[src/rtl/dcache_wbuf.sv]
// Data-cache write buffer: a circular FIFO of posted writes with read forwarding,
// write coalescing, and an IDLE/DRAIN/READ memory sequencer.
module dcache_wbuf #(
    parameter int DATA_WIDTH = 32,
    parameter int ADDR_WIDTH = 32,
    parameter int DEPTH      = 4
) (
    input  logic                    clk,
    input  logic                    rst,
    input  logic                    cache_req,
    input  logic                    cache_we,
    input  logic [ADDR_WIDTH-1:0]   cache_addr,
    input  logic [DATA_WIDTH-1:0]   cache_wdata,
    output logic                    cache_ready,
    output logic [DATA_WIDTH-1:0]   cache_rdata,
    output logic                    mem_req,
    output logic                    mem_we,
    output logic [ADDR_WIDTH-1:0]   mem_addr,
    output logic [DATA_WIDTH-1:0]   mem_wdata,
    input  logic                    mem_ready,
    input  logic [DATA_WIDTH-1:0]   mem_rdata,
    output logic                    wbuf_full,
    output logic                    wbuf_empty,
    output logic [$clog2(DEPTH):0]  wbuf_count
);

    localparam int PW = $clog2(DEPTH);
    localparam int CW = PW + 1;

    typedef enum logic [1:0] {
        IDLE  = 2'd0,
        DRAIN = 2'd1,
        READ  = 2'd2
    } state_t;

    state_t                r_state;
    state_t                w_next_state;
    logic [ADDR_WIDTH-1:0] r_addr [DEPTH];
    logic [DATA_WIDTH-1:0] r_data [DEPTH];
    logic [DEPTH-1:0]      r_valid;
    logic [PW-1:0]         r_head;
    logic [PW-1:0]         r_tail;
    logic [CW-1:0]         r_count;
    logic [ADDR_WIDTH-1:0] r_rd_addr;

    logic                  w_hit;
    logic [PW-1:0]         w_hit_idx;
    logic [PW-1:0]         w_scan;
    logic                  w_full;
    logic                  w_is_write;
    logic                  w_is_read;
    logic                  w_coalesce;
    logic                  w_push;
    logic                  w_pop;
    logic                  w_rd_hit;
    logic                  w_rd_done;

    // Scan oldest to youngest so the last hit is the youngest matching entry.
    always_comb begin
        w_hit     = 1'b0;
        w_hit_idx = '0;
        w_scan    = r_head;
        for (int k = 0; k < DEPTH; k++) begin
            w_scan = r_head + PW'(k);
            if (r_valid[w_scan] && (r_addr[w_scan] == cache_addr)) begin
                w_hit     = 1'b1;
                w_hit_idx = w_scan;
            end else begin
                w_hit     = w_hit;
                w_hit_idx = w_hit_idx;
            end
        end
    end

    assign w_full     = (r_count == CW'(DEPTH));
    assign w_is_write = ~rst & cache_req & cache_we;
    assign w_is_read  = ~rst & cache_req & ~cache_we & (r_state != READ);
    // The head entry is on the memory bus during DRAIN, so it must not change under it.
    assign w_coalesce = w_is_write & w_hit & ~((r_state == DRAIN) && (w_hit_idx == r_head));
    assign w_push     = w_is_write & ~w_coalesce & ~w_full;
    assign w_pop      = (r_state == DRAIN) & mem_ready;
    assign w_rd_hit   = w_is_read & w_hit;
    assign w_rd_done  = (r_state == READ) & mem_ready;

    assign wbuf_count = r_count;
    assign wbuf_empty = (r_count == CW'(0));
    assign wbuf_full  = w_full;

    // Next-state and memory-side outputs.
    always_comb begin
        w_next_state = r_state;
        mem_req      = 1'b0;
        mem_we       = 1'b0;
        mem_addr     = '0;
        mem_wdata    = '0;
        case (r_state)
            IDLE: begin
                if (w_is_read && !w_hit) begin
                    w_next_state = READ;
                end else if (r_count != CW'(0)) begin
                    w_next_state = DRAIN;
                end else begin
                    w_next_state = IDLE;
                end
            end
            DRAIN: begin
                mem_req   = 1'b1;
                mem_we    = 1'b1;
                mem_addr  = r_addr[r_head];
                mem_wdata = r_data[r_head];
                if (mem_ready) begin
                    w_next_state = IDLE;
                end else begin
                    w_next_state = DRAIN;
                end
            end
            READ: begin
                mem_req  = 1'b1;
                mem_addr = r_rd_addr;
                if (mem_ready) begin
                    w_next_state = IDLE;
                end else begin
                    w_next_state = READ;
                end
            end
            default: begin
                w_next_state = IDLE;
            end
        endcase
    end

    // Cache-side completion and read data.
    always_comb begin
        cache_ready = w_coalesce | w_push | w_rd_hit | w_rd_done;
        cache_rdata = '0;
        if (w_rd_hit) begin
            cache_rdata = r_data[w_hit_idx];
        end else if (w_rd_done) begin
            cache_rdata = mem_rdata;
        end else begin
            cache_rdata = '0;
        end
    end

    // Sequencer state register.
    always_ff @(posedge clk or posedge rst) begin
        if (rst) begin
            r_state <= IDLE;
        end else begin
            r_state <= w_next_state;
        end
    end

    // Miss address latched when leaving IDLE for READ.
    always_ff @(posedge clk or posedge rst) begin
        if (rst) begin
            r_rd_addr <= '0;
        end else if ((r_state == IDLE) && w_is_read && !w_hit) begin
            r_rd_addr <= cache_addr;
        end
    end

    // FIFO storage, pointers and occupancy.
    always_ff @(posedge clk or posedge rst) begin
        if (rst) begin
            r_head  <= '0;
            r_tail  <= '0;
            r_count <= '0;
            r_valid <= '0;
            for (int i = 0; i < DEPTH; i++) begin
                r_addr[i] <= '0;
                r_data[i] <= '0;
            end
        end else begin
            if (w_push) begin
                r_addr[r_tail]  <= cache_addr;
                r_data[r_tail]  <= cache_wdata;
                r_valid[r_tail] <= 1'b1;
                r_tail          <= r_tail + PW'(1);
            end
            if (w_coalesce) begin
                r_data[w_hit_idx] <= cache_wdata;
            end
            if (w_pop) begin
                r_valid[r_head] <= 1'b0;
                r_head          <= r_head + PW'(1);
            end
            case ({w_push, w_pop})
                2'b10:   r_count <= r_count + CW'(1);
                2'b01:   r_count <= r_count - CW'(1);
                default: r_count <= r_count;
            endcase
        end
    end

endmodule
[config.mk]
export PLATFORM = ihp-sg13g2
export DESIGN_NAME = dcache_wbuf
export DESIGN_NICKNAME = d
export VERILOG_FILES = /design/src/rtl/dcache_wbuf.sv
export SDC_FILE = /design/constraint.sdc
export NUM_CORES = 1
export LEC_CHECK = 0
export BUFFER_PORTS_ARGS = -buffer_cell sg13g2_buf_1
export CAP_MARGIN = 40
export CORE_MARGIN = 20
export CORE_UTILIZATION = 46
export CTS_BUF_LIST = sg13g2_buf_16
export CTS_CLUSTER_SIZE = 4
export DETAILED_ROUTE_END_ITERATION = 16
export GPL_TIMING_DRIVEN = 0
export PLACE_DENSITY = 0.72
export SLEW_MARGIN = 30
export SYNTH_ARGS = -nofsm -noshare
export SYNTH_HDL_FRONTEND = slang
export SYNTH_SLANG_ARGS = --single-unit
[constraint.sdc]
create_clock -name clk -period 14.45 [get_ports clk]
set_clock_uncertainty 0.2 [all_clocks]
set_input_delay 3.6125 -clock clk [delete_from_list [all_inputs] [get_ports clk]]
set_output_delay 3.6125 -clock clk [all_outputs]
set_load 0.05 [all_outputs]
# [Word level (Yosys, flattened, before mapping)]
# Cells that the tools add are included.
[classes] div_mod_pow=0 magnitude_cmp=15 n_eq_ne=11 muxes=61 n_shift=0 add_sub_neg=6 n_reduce_logical=18 mul=0 bitwise=28
[ops] op="$mux 32" count=17
[ops] op="$bmux 32 s2" count=6
[ops] op="$bwmux 128" count=3
[ops] op="$mux 128" count=2
[ops] op="$demux 32 s2" count=2
[ops] op="$eq 32x32->1" count=4
[ops] op="$pmux 32 s2" count=1
[ops] op="$ge 3x3->1 const B" count=6
[ops] op="$not 2->3" count=6
[ops] op="$lt 2x3->1 const B" count=5
[ops] op="$mux 1" count=14
[ops] op="$logic_and 1x1->1" count=12
[ops] op="$mux 2" count=6
[ops] op="$and 1x1->1" count=11
[ops] op="$bmux 1 s2" count=4
[ops] op="$mux 4" count=2
[ops] op="$lt 3x1->1 const B" count=2
[ops] op="$pmux 2 s3" count=1
[ops] op="$pmux 3 s2" count=1
[ops] op="$not 1->1" count=5
[ops] op="$add 2x1->2 const B" count=2
[ops] op="$add 2x2->2 const B" count=2
[ops] op="$and 4x4->4" count=1
[ops] op="$demux 1 s2" count=2
[ops] op="17 further kinds" count=22
[word_totals] memories=0 in_bits=101 rom_bits=0 ff_bits=301 ramBits=0 out_inout_bits=104 latch_bits=0

# [Logic depth before layout (Yosys ltp)]
# Gate-level depths: netlist of the first run.
[logic_depth] depth_word=20 mapped_depth=21 mapped_depth_nobuf=11

# [Worst setup path before layout of the first run]
# No wires, ideal clock.
[synth_path] path_kind="input -> output" startpoint="input port rst" endpoint="output port cache_ready" t_arrival_ns=9.021 required_time_ns=10.637 path_slack_ns=1.616 stages=4 cell_sequence="inv_1 > and3_1 > nor2_1 > o21ai_1"
[synth_via] elab_chain_len=11 word_cells_on_any_way=14 classes_between="bitwise (14)"
[synth_rtl] item="start: declaration" line_no="9" rtl="input logic rst,"
[synth_rtl] item="$not 1->1 (*)" line_no="76, 77"
[synth_rtl] item="$and 1x1->1 (*)" line_no="76, 77"
[synth_rtl] item="$and 1x1->1" line_no="76" rtl="assign w_is_write = ~rst & cache_req & cache_we;"
[synth_rtl] item="$and 1x1->1 (2 in a row)" line_no="79" rtl="assign w_coalesce = w_is_write & w_hit & ~((r_state == DRAIN) && (w_hit_idx == r_head));"
[synth_rtl] item="$not 1->1" line_no="80" rtl="assign w_push = w_is_write & ~w_coalesce & ~w_full;"
[synth_rtl] item="$and 1x1->1 (2 in a row)" line_no="80"
[synth_rtl] item="$or 1x1->1" line_no="134" rtl="cache_ready = w_coalesce | w_push | w_rd_hit | w_rd_done;"
[synth_rtl] item="$or 1x1->1 (*) (2 in a row)" line_no="134"
[synth_rtl] item="end: declaration" line_no="14" rtl="output logic cache_ready,"
# Mark *: on every way between the ends. The rest lies on a longest branch, timed or not.

# [Final worst setup path of the first run]
[layout_path] startpoint="input port cache_addr[16]" endpoint="output port cache_rdata[25]"
[layout_via] elab_chain_len=11 word_cells_on_any_way=22 classes_between="eq/ne (4); mux (12); bitwise (2); reduce/logical (4)"
[layout_rtl] item="start: declaration" line_no="12" rtl="input logic [ADDR_WIDTH-1:0] cache_addr,"
[layout_rtl] item="$eq 32x32->1" line_no="65" rtl="if (r_valid[w_scan] && (r_addr[w_scan] == cache_addr)) begin"
[layout_rtl] item="$logic_and 1x1->1" line_no="65"
[layout_rtl] item="$mux 2 (4 in a row)" line_no="65"
[layout_rtl] item="$not 2->3 (implied by the code)" line_no="137" rtl="cache_rdata = r_data[w_hit_idx];"
[layout_rtl] item="$bmux 32 s2" line_no="137"
[layout_rtl] item="$mux 32 (implied by the code) (2 in a row)" line_no="137"
[layout_rtl] item="$mux 32 (*)" line_no="136" rtl="if (w_rd_hit) begin"
[layout_rtl] item="end: declaration" line_no="15" rtl="output logic [DATA_WIDTH-1:0] cache_rdata,"
# Mark *: on every way between the ends. The rest lies on a longest branch, timed or not. The select of a mux whose other input is x is not followed.

==> results of run 1 <==
## registers in the layout, indices dropped and copies added (netlist names)
| signal | count |
|---|---|
| r_addr | 128 |
| r_data | 128 |
| r_head | 2 |
| r_rd_addr | 32 |
| r_state | 2 |
| r_tail | 2 |
| r_valid | 4 |
| wbuf_count | 3 |
## area by class of cell
class | count | area [um^2] | share of cell area, %
buffer | 326 | 4190 | 8.46
clock buffer | 97 | 4400 | 8.88
clock inverter | 2 | 12.7 | 0.0256
inverter | 163 | 896 | 1.81
multi-input combinational | 1534 | 22400 | 45.3
sequential | 301 | 14700 | 29.8
timing repair buffer | 393 | 2850 | 5.76
## placed cells by master, fill, tap and decap left out, types with 65 or more instances in the layout
| cell | instances |
|---|---|
| xnor2_1 | 103 |
| mux4_1 | 117 |
| buf_1 | 581 |
| nand2_1 | 98 |
| inv_1 | 161 |
| buf_16 | 124 |
| o21ai_1 | 65 |
| dfrbpq_1 | 301 |
| mux2_1 | 427 |
| a22oi_1 | 112 |
| nor2_1 | 80 |
| a21oi_1 | 128 |
## cell families after synthesis
kind of cell    after synthesis  synth area share (%)
mux                         547                  29.0
simple gates                520                  11.5
buf+inv                     489                  12.0
compound gates              358                  8.81
flops                       301                  34.9
xor+xnor                    109                  3.74
## where the power goes
part / total [mW] / switching [mW] / internal (mW)
combinational: 3.07 / 1.70 / 1.37
sequential: 1.86 / 0.174 / 1.68
clock: 1.34 / 0.363 / 0.971
## per-stage QoR
stage / area, um^2 / setup slack, ns / power, mW / util, %
6_report: 49500 / 3.52 / 6.26 / 54.8
5_1_grt: 49500 / 3.43 / 6.42 / 54.8
4_1_cts: 49500 / 3.67 / 6.16 / 54.8
3_5_place_dp: 45100 / 3.70 / 4.80 / 49.9
3_3_place_gp: 43500 / -0.0260 / 4.65 / 48.1
2_1_floorplan: 42300 / 1.62 / 3.93 / -
## routing by layer
layer | up-vias | share of wire [%] | global-route usage, % | wire length, um
Metal1 | 9623 | - | - | -
Metal2 | 10500 | 44 | 34.2 | 59600
Metal3 | 1831 | 43 | 23.1 | 57900
Metal4 | 227 | 12 | 2.94 | 16300
Metal5 | - | 1.5 | 0.247 | 2100
## final timing paths
kind	slack (ns)	endpoint	start
max in group asynchronous	9.38	r_addr[20]	rst
worst min register to register	0.12	r_rd_addr[3]	r_rd_addr[3]
worst min-delay path	0.12	r_rd_addr[3]	r_rd_addr[3]
worst max-delay path	3.52	cache_rdata[25]	cache_addr[16]
min in group asynchronous	3.70	r_rd_addr[29]	rst
worst max register to register	8.52	r_data[84]	r_head[1]
==> metrics.yaml, run 1 <==
run_status:
  outcome: "finished with violations"
  violations: "fanout limit"
sta:
  final-max-slew-violation-count: 0
  fin_crit_sh_pct: 75.6
  final.setup.tns_ns: 0
  final_hold_viol_count: 0
  fin_hold_ws_ns: 0.117
  drv_fanout: 1
  fmaxAchievable_mhz: 91.5
  worst_slew_pin_slew_ns: 0.686
  rsz0062_at_grt: "no"
  slew_headroom_pct: 72.6
  setup_viol: 0
  period_needed_ns: 10.93
clock_network:
  cts_resized: 0
  cts_buffers: 93
  cts_buffer_depth: 3
  cts_tree: "done"
  cts_setup_buffers: 0
  cts.sinks: 301
  clk_pin_slew_ns: 0.02
  htreeDepth: 4
  postCtsHoldBufs: 0
  cts_root_buffer: "buf_16"
  worstSkewPairLatency_ns: 0.34
yosys:
  yosys-top-cells-count: "mux2_1, dfrbpq_1, buf_1, inv_1, a21oi_1"
  ys_types: 41
  synth.most_common_cell: "mux2_1"
  ys_seq_elements: 301
  ys.flop_type: "dfrbpq_1"
  avgSynthCellArea_um2: 18.2
  synth.largest_area_cell: "dfrbpq_1"
  netlist_top_cells_area: "dfrbpq_1, mux2_1, mux4_1"
  netlist_instances: 2324
  netlist.area_leader.share_pct: 34.9
  synth-seq-area-share_pct: 34.9
  synth.net_count: 2425
  synthesis.area_um2: 42300
  synth_warnings: 1
floorplan:
  n_tap_cell: 0
  coreArea_um2: 90400
  die-width_um: 343
  dieArea_um2: 118000
  rows: 79
  die_h_um: 343
  start_util_pct: 46.7
  io_pins: 205
critical_path:
  critPathSlowestCell: "a221oi_1"
  required_ns: 10.64
  startpoint_type: "input pin"
  worstSetupPathType: "input pin to primary output"
  path_depth: 20
  r2r_cells: 25
  cp_slowest_stage_delay_ns: 0.36
  cp.arrival_ns: 7.12
  crit_buf_inv: 10
  worstPathMaxFanout: 8
  cp_top_family: "buffers and inverters"
  crit_chain: "buf_2, buf_1, inv_1, or2_1, nand3_1, a221oi_1, and4_1, buf_2, nand3_1, o21ai_1, buf_2, buf_2, buf_1, buf_2, buf_1, nor2_1, a21oi_1, a22oi_1, o21ai_1, buf_1"
  cpMostUsedCell: "buf_2"
  crit_path_end_kind: "primary output"
power:
  p_leak_nw: 2980
  ir_drop_v: 0.00801
  powerDensity_nw_per_um2: 126
routing:
  via_per_inst: 7.86
  antenna_left: 0
  wirelength_mm: 136
  drt_iter0_drc: 2629
  drc: 0
  wl_per_cell_um: 48.2
  drt_pass1_iterations: 5
  vias: 22100
global_route:
  antenna_found_initial: 0
  grt_pass1_wl_mm: 189
  grt_max_degree: 17
  grt_pass1_vias: 21200
  grt_usage_pct: 14.8
  overflow: 0
hold_path:
  holdCritPathClass: "flop to flop"
  min_delay_path_depth: 1
place:
  placed_cells: 2717
  hpwlAfterDp_mm: 108
  gp_congestion: 0.684
  io_buffers: 174
final_layout:
  fillCellCount: 4683
  drive_gt1_share_pct: 9.48
  diodes: 0
  nets: 2913
  area_growth_pct: 17.2
  fin_cells: 2816
flow_run:
  max_cap_viol_count: 0
No activity file was read; power rests on OpenSTA's default activity.
==> run 2: changes to the inputs <==
--- a/config.mk
+++ b/config.mk
@@ -13,7 +13,7 @@
 export CTS_CLUSTER_SIZE = 4
 export DETAILED_ROUTE_END_ITERATION = 16
 export GPL_TIMING_DRIVEN = 0
-export PLACE_DENSITY = 0.72
+export PLACE_DENSITY = 0.75
 export SLEW_MARGIN = 30
 export SYNTH_ARGS = -nofsm -noshare
 export SYNTH_HDL_FRONTEND = slang
==> constraint.sdc (replaced) <==
create_clock -name clk -period 8.97 [get_ports clk]
set_clock_uncertainty 0.2 [all_clocks]
set_input_delay 2.2425 -clock clk [delete_from_list [all_inputs] [get_ports clk]]
set_output_delay 2.2425 -clock clk [all_outputs]
set_load 0.05 [all_outputs]
==> metrics.yaml, run 2 (synthesis gave the netlist of run 1 again) <==
run_status:
  outcome: "finished with violations"
  violations: "fanout limit"
floorplan:
  rows: 79
  coreArea_um2: 90400
  n_tap_cell: 0
  die_h_um: 343
  die-width_um: 343
  dieArea_um2: 118000
  start_util_pct: 46.7
  io_pins: 205
sta:
  final_hold_viol_count: 0
  worst_slew_pin_slew_ns: 0.675
  rsz0062_at_grt: "no"
  drv_fanout: 1
  final.setup.tns_ns: 0
  final-max-slew-violation-count: 0
  fmaxAchievable_mhz: 116
  setup_viol: 0
  slew_headroom_pct: 73.1
  period_needed_ns: 8.65
  fin_crit_sh_pct: 96.5
power:
  ir_drop_v: 0.00496
  power_mw: 10.1
  powerDensity_nw_per_um2: 203
  p_leak_nw: 2970
place:
  placed_cells: 2715
  io_buffers: 174
  hpwlAfterDp_mm: 108
  gp_congestion: 0.694
routing:
  wirelength_mm: 136
  drc: 0
  vias: 22300
  drt_pass1_iterations: 5
  dr_wl_metal4_mm: 19.1
  antenna_left: 0
  wirelength_metal2_mm: 57.3
  via_per_inst: 7.92
  drt_iter0_drc: 2302
  wl_metal3_mm: 56.0
  wl_per_cell_um: 48.2
critical_path:
  worstPathMaxFanout: 8
  required_ns: 6.53
  r2r_end: "r_data[74]"
  r2r_cells: 25
  r2r_slack_ns: 3.08
  crit_path_end_kind: "primary output"
  cp.arrival_ns: 6.21
  worstSetupPathType: "flop to primary output"
  startpoint_type: "flop"
  r2r-start: "r_head[1]"
final_layout:
  multi_input_area_um2: 22400
  fillCellCount: 4670
  layout_common_cells: "buf_1, mux2_1, dfrbpq_1, inv_1, a21oi_1"
  final_common_cell: "buf_1"
  reg_top3: "r_addr: 128 flops, r_data: 128 flops, r_rd_addr: 32 flops"
  seqCellArea_um2: 14700
  area_growth_pct: 17.2
  nets: 2911
  drive_gt1_share_pct: 9.52
  diodes: 0
  fin_cells: 2814
clock_network:
  cts_resized: 0
  cts_tree: "done"
  cts_buffers: 93
  clk_pin_slew_ns: 0.02
  htreeDepth: 4
  worstSkewPairLatency_ns: 0.33
  cts_setup_buffers: 0
  cts_buffer_depth: 3
  cts_root_buffer: "buf_16"
  cts.sinks: 301
  postCtsHoldBufs: 0
global_route:
  grt_pass1_wl_mm: 189
  overflow: 0
  antenna_found_initial: 0
  grt_pass1_vias: 21300
  grt_usage_pct: 14.8
  grt_max_degree: 17
flow_run:
  max_cap_viol_count: 0
hold_path:
  holdCritPathClass: "flop to flop"
  min_to: "wbuf_count[2]"
  min_delay_path_depth: 1
  hp-start: "wbuf_count[2]"
## run 2: cell count changes in the layout (fill, tap and decap cells not counted), sizes merged
cell	before	now
buf	816	814
## run 2: worst max-delay path by stage
stage          slack, ns       from  cells past startpoint         endpoint
3_5_place_dp        0.83  r_head[1]                     27  cache_rdata[24]
2_1_floorplan       1.22        rst                      4      cache_ready
6_report            0.32  r_head[1]                     27  cache_rdata[24]
5_1_grt             0.05  r_head[1]                     27  cache_rdata[24]
4_1_cts             0.40  r_head[1]                     27  cache_rdata[24]
3_3_place_gp        0.36        rst                      7      cache_ready
## run 2: critical path, stage by stage, from the launching register on
cell	delay [ns]
dfrbpq_1	0.18
buf_8	0.08
buf_16	0.07
buf_1	0.48
buf_16	0.21
buf_1	0.49
buf_16	0.21
buf_1	0.47
buf_16	0.21
buf_1	0.39
nand2_1	0.14
nand3_1	0.07
nand3_1	0.21
a221oi_1	0.34
and4_1	0.22
buf_2	0.13
nand3_1	0.23
o21ai_1	0.21
buf_2	0.16
buf_2	0.12
buf_1	0.22
buf_2	0.17
buf_1	0.20
nor2_1	0.07
a21oi_1	0.08
a22oi_1	0.10
o21ai_1	0.15
buf_1	0.26
## run 2: cell type report
| cell class | count | area share [%] |
|---|---|---|
| clock buffer | 97 | 8.88 |
| multi-input combinational | 1534 | 45.3 |
| sequential | 301 | 29.8 |
| timing repair buffer | 391 | 5.73 |
| clock inverter | 2 | 0.0256 |
| inverter | 163 | 1.81 |
| buffer | 326 | 8.46 |
## run 2: layer usage
| metal | vias up | share of wire (%) | GRT usage [%] |
|---|---|---|---|
| Metal4 | 232 | 14 | 3.80 |
| Metal1 | 9630 | - | - |
| Metal2 | 10400 | 42 | 33.8 |
| Metal3 | 2011 | 41 | 22.3 |
| Metal5 | - | 2.2 | 0.619 |
## run 2: through the flow
stage               instance area, um^2  util [%]  setup slack [ns]  hold WS, ns
floorplan                         42300         -              1.22       0.0896
global placement                  43500      48.1             0.362       0.0978
detailed placement                45100      49.9             0.835        0.106
CTS                               49500      54.8             0.402        0.118
global route                      49500      54.8            0.0453        0.123
finish                            49500      54.8             0.317        0.112
## run 2: power by group
| group | total (mW) | internal, mW | switching, mW |
|---|---|---|---|
| Sequential | 2.99 | 2.71 | 0.282 |
| Combinational | 4.92 | 2.20 | 2.72 |
| Clock | 2.14 | 1.56 | 0.577 |
| Total | 10.1 | 6.48 | 3.58 |
==> run 3: changes to the inputs <==
--- a/config.mk
+++ b/config.mk
@@ -7,6 +7,7 @@
 export LEC_CHECK = 0
 export BUFFER_PORTS_ARGS = -buffer_cell sg13g2_buf_1
 export CAP_MARGIN = 40
+export CORE_ASPECT_RATIO = 0.75
 export CORE_MARGIN = 20
 export CORE_UTILIZATION = 46
 export CTS_BUF_LIST = sg13g2_buf_16
==> metrics.yaml, run 3 (synthesis gave the netlist of run 1 again) <==
routing:
  drt_iter0_drc: 2183
  wirelength_mm: 136
  drt_pass1_iterations: 5
  via_per_inst: 7.85
  drc: 0
  vias: 22100
  wirelength_metal2_mm: 56.0
  wl_metal3_mm: 60.3
  antenna_left: 0
  dr_wl_metal4_mm: 14.2
  wl_per_cell_um: 48.2
critical_path:
  startpoint: "r_head[1]"
  crit_path_end_kind: "primary output"
  r2r-start: "r_head[1]"
  cp.arrival_ns: 5.68
  worstPathMaxFanout: 8
  required_ns: 6.53
  startpoint_type: "flop"
  worstSetupPathType: "flop to primary output"
global_route:
  grt_pass1_wl_mm: 190
  grt_pass1_vias: 21400
  antenna_found_initial: 0
  grt_usage_pct: 14.5
  overflow: 0
  grt_max_degree: 17
final_layout:
  drive_gt1_share_pct: 9.51
  final_common_cell: "buf_1"
  utilization_pct: 55.2
  area_growth_pct: 17.2
  layout_common_cells: "buf_1, mux2_1, dfrbpq_1, inv_1, a21oi_1"
  nets: 2915
  finish.instance_area_um2: 49600
  reg_top3: "r_addr: 128 flops, r_data: 128 flops, r_rd_addr: 32 flops"
  seqCellArea_um2: 14700
  multi_input_area_um2: 22400
  diodes: 0
  fillCellCount: 4609
  fin_cells: 2818
sta:
  slew_headroom_pct: 76.2
  drv_fanout: 1
  setup_viol: 0
  fmaxAchievable_mhz: 123
  fin_crit_sh_pct: 90.5
  final.setup.tns_ns: 0
  period_needed_ns: 8.12
  fin_hold_ws_ns: 0.107
  final_hold_viol_count: 0
  final-max-slew-violation-count: 0
  finalWorstSetupSlack_ns: 0.851
  worst_slew_pin_slew_ns: 0.596
  rsz0062_at_grt: "no"
place:
  placed_cells: 2714
  io_buffers: 174
  hpwlAfterDp_mm: 109
  place_ws_ns: 1.17
  place_area_um2: 45100
  gp_congestion: 0.717
power:
  power_mw: 10.1
  ir_drop_v: 0.00271
  powerDensity_nw_per_um2: 205
  p_leak_nw: 2940
clock_network:
  worstSkewPairLatency_ns: 0.33
  postCtsHoldBufs: 0
  cts_setup_buffers: 0
  cts.sinks: 301
  cts_tree: "done"
  cts_buffer_depth: 3
  cts_root_buffer: "buf_16"
  htreeDepth: 4
  cts_resized: 0
  clk_pin_slew_ns: 0.02
  cts_buffers: 93
floorplan:
  rows: 68
  dieArea_um2: 118000
  die-width_um: 390
  n_tap_cell: 0
  start_util_pct: 47.1
  io_pins: 205
  coreArea_um2: 89800
  die_h_um: 303
hold_path:
  hp-start: "wbuf_count[2]"
  holdCritPathClass: "flop to flop"
flow_run:
  max_cap_viol_count: 0
run_status:
  violations: "fanout limit"
  outcome: "finished with violations"
## run 3: changes by cell type in the layout (fill, tap and decap cells not counted), sizes merged
cell	before	now
buf	814	818
## run 3: routing by layer
layer,track usage (%),part of all wire [%]
Metal2,30.8,41
Metal3,23.6,44
Metal4,2.38,10
Metal5,1.73,4.0
## run 3: final timing paths
check / slack [ns] / depth (start not counted) / end
min in group asynchronous: 2.27 / 3 / r_rd_addr[19]
min: 0.11 / 1 / wbuf_count[2]
max reg2reg: 3.34 / 25 / r_data[24]
max: 0.85 / 25 / cache_rdata[29]
max in group asynchronous: 5.31 / 7 / r_rd_addr[4]
min reg2reg: 0.11 / 1 / wbuf_count[2]
## run 3: area by class of cell
class | count | area share (%)
clock buffers | 97 | 8.88
repair buffers | 395 | 5.78
clock inverters | 2 | 0.0256
plain buffers | 326 | 8.45
inverters | 163 | 1.81
flip-flops and latches | 301 | 29.8
multi-input cells | 1534 | 45.3
## run 3: critical path, cell delays in order, from the launching register on
cell      delay, ns
dfrbpq_1       0.19
buf_8          0.09
buf_16         0.07
buf_1          0.45
buf_16         0.21
buf_1          0.46
buf_16         0.20
buf_1          0.44
buf_16         0.19
buf_1          0.36
mux4_1         0.28
or2_1          0.21
nand2_1        0.06
nand3_1        0.08
nor3_1         0.13
nand4_1        0.25
buf_1          0.17
o21ai_1        0.11
and2_1         0.13
buf_2          0.10
buf_4          0.12
buf_1          0.28
mux2_1         0.24
a22oi_1        0.19
o21ai_1        0.11
buf_1          0.20
## run 3: where the power goes
group | internal (mW) | total [mW] | switching (mW)
combinational | 2.20 | 5.00 | 2.80
sequential | 2.71 | 3.00 | 0.287
clock | 1.56 | 2.15 | 0.582
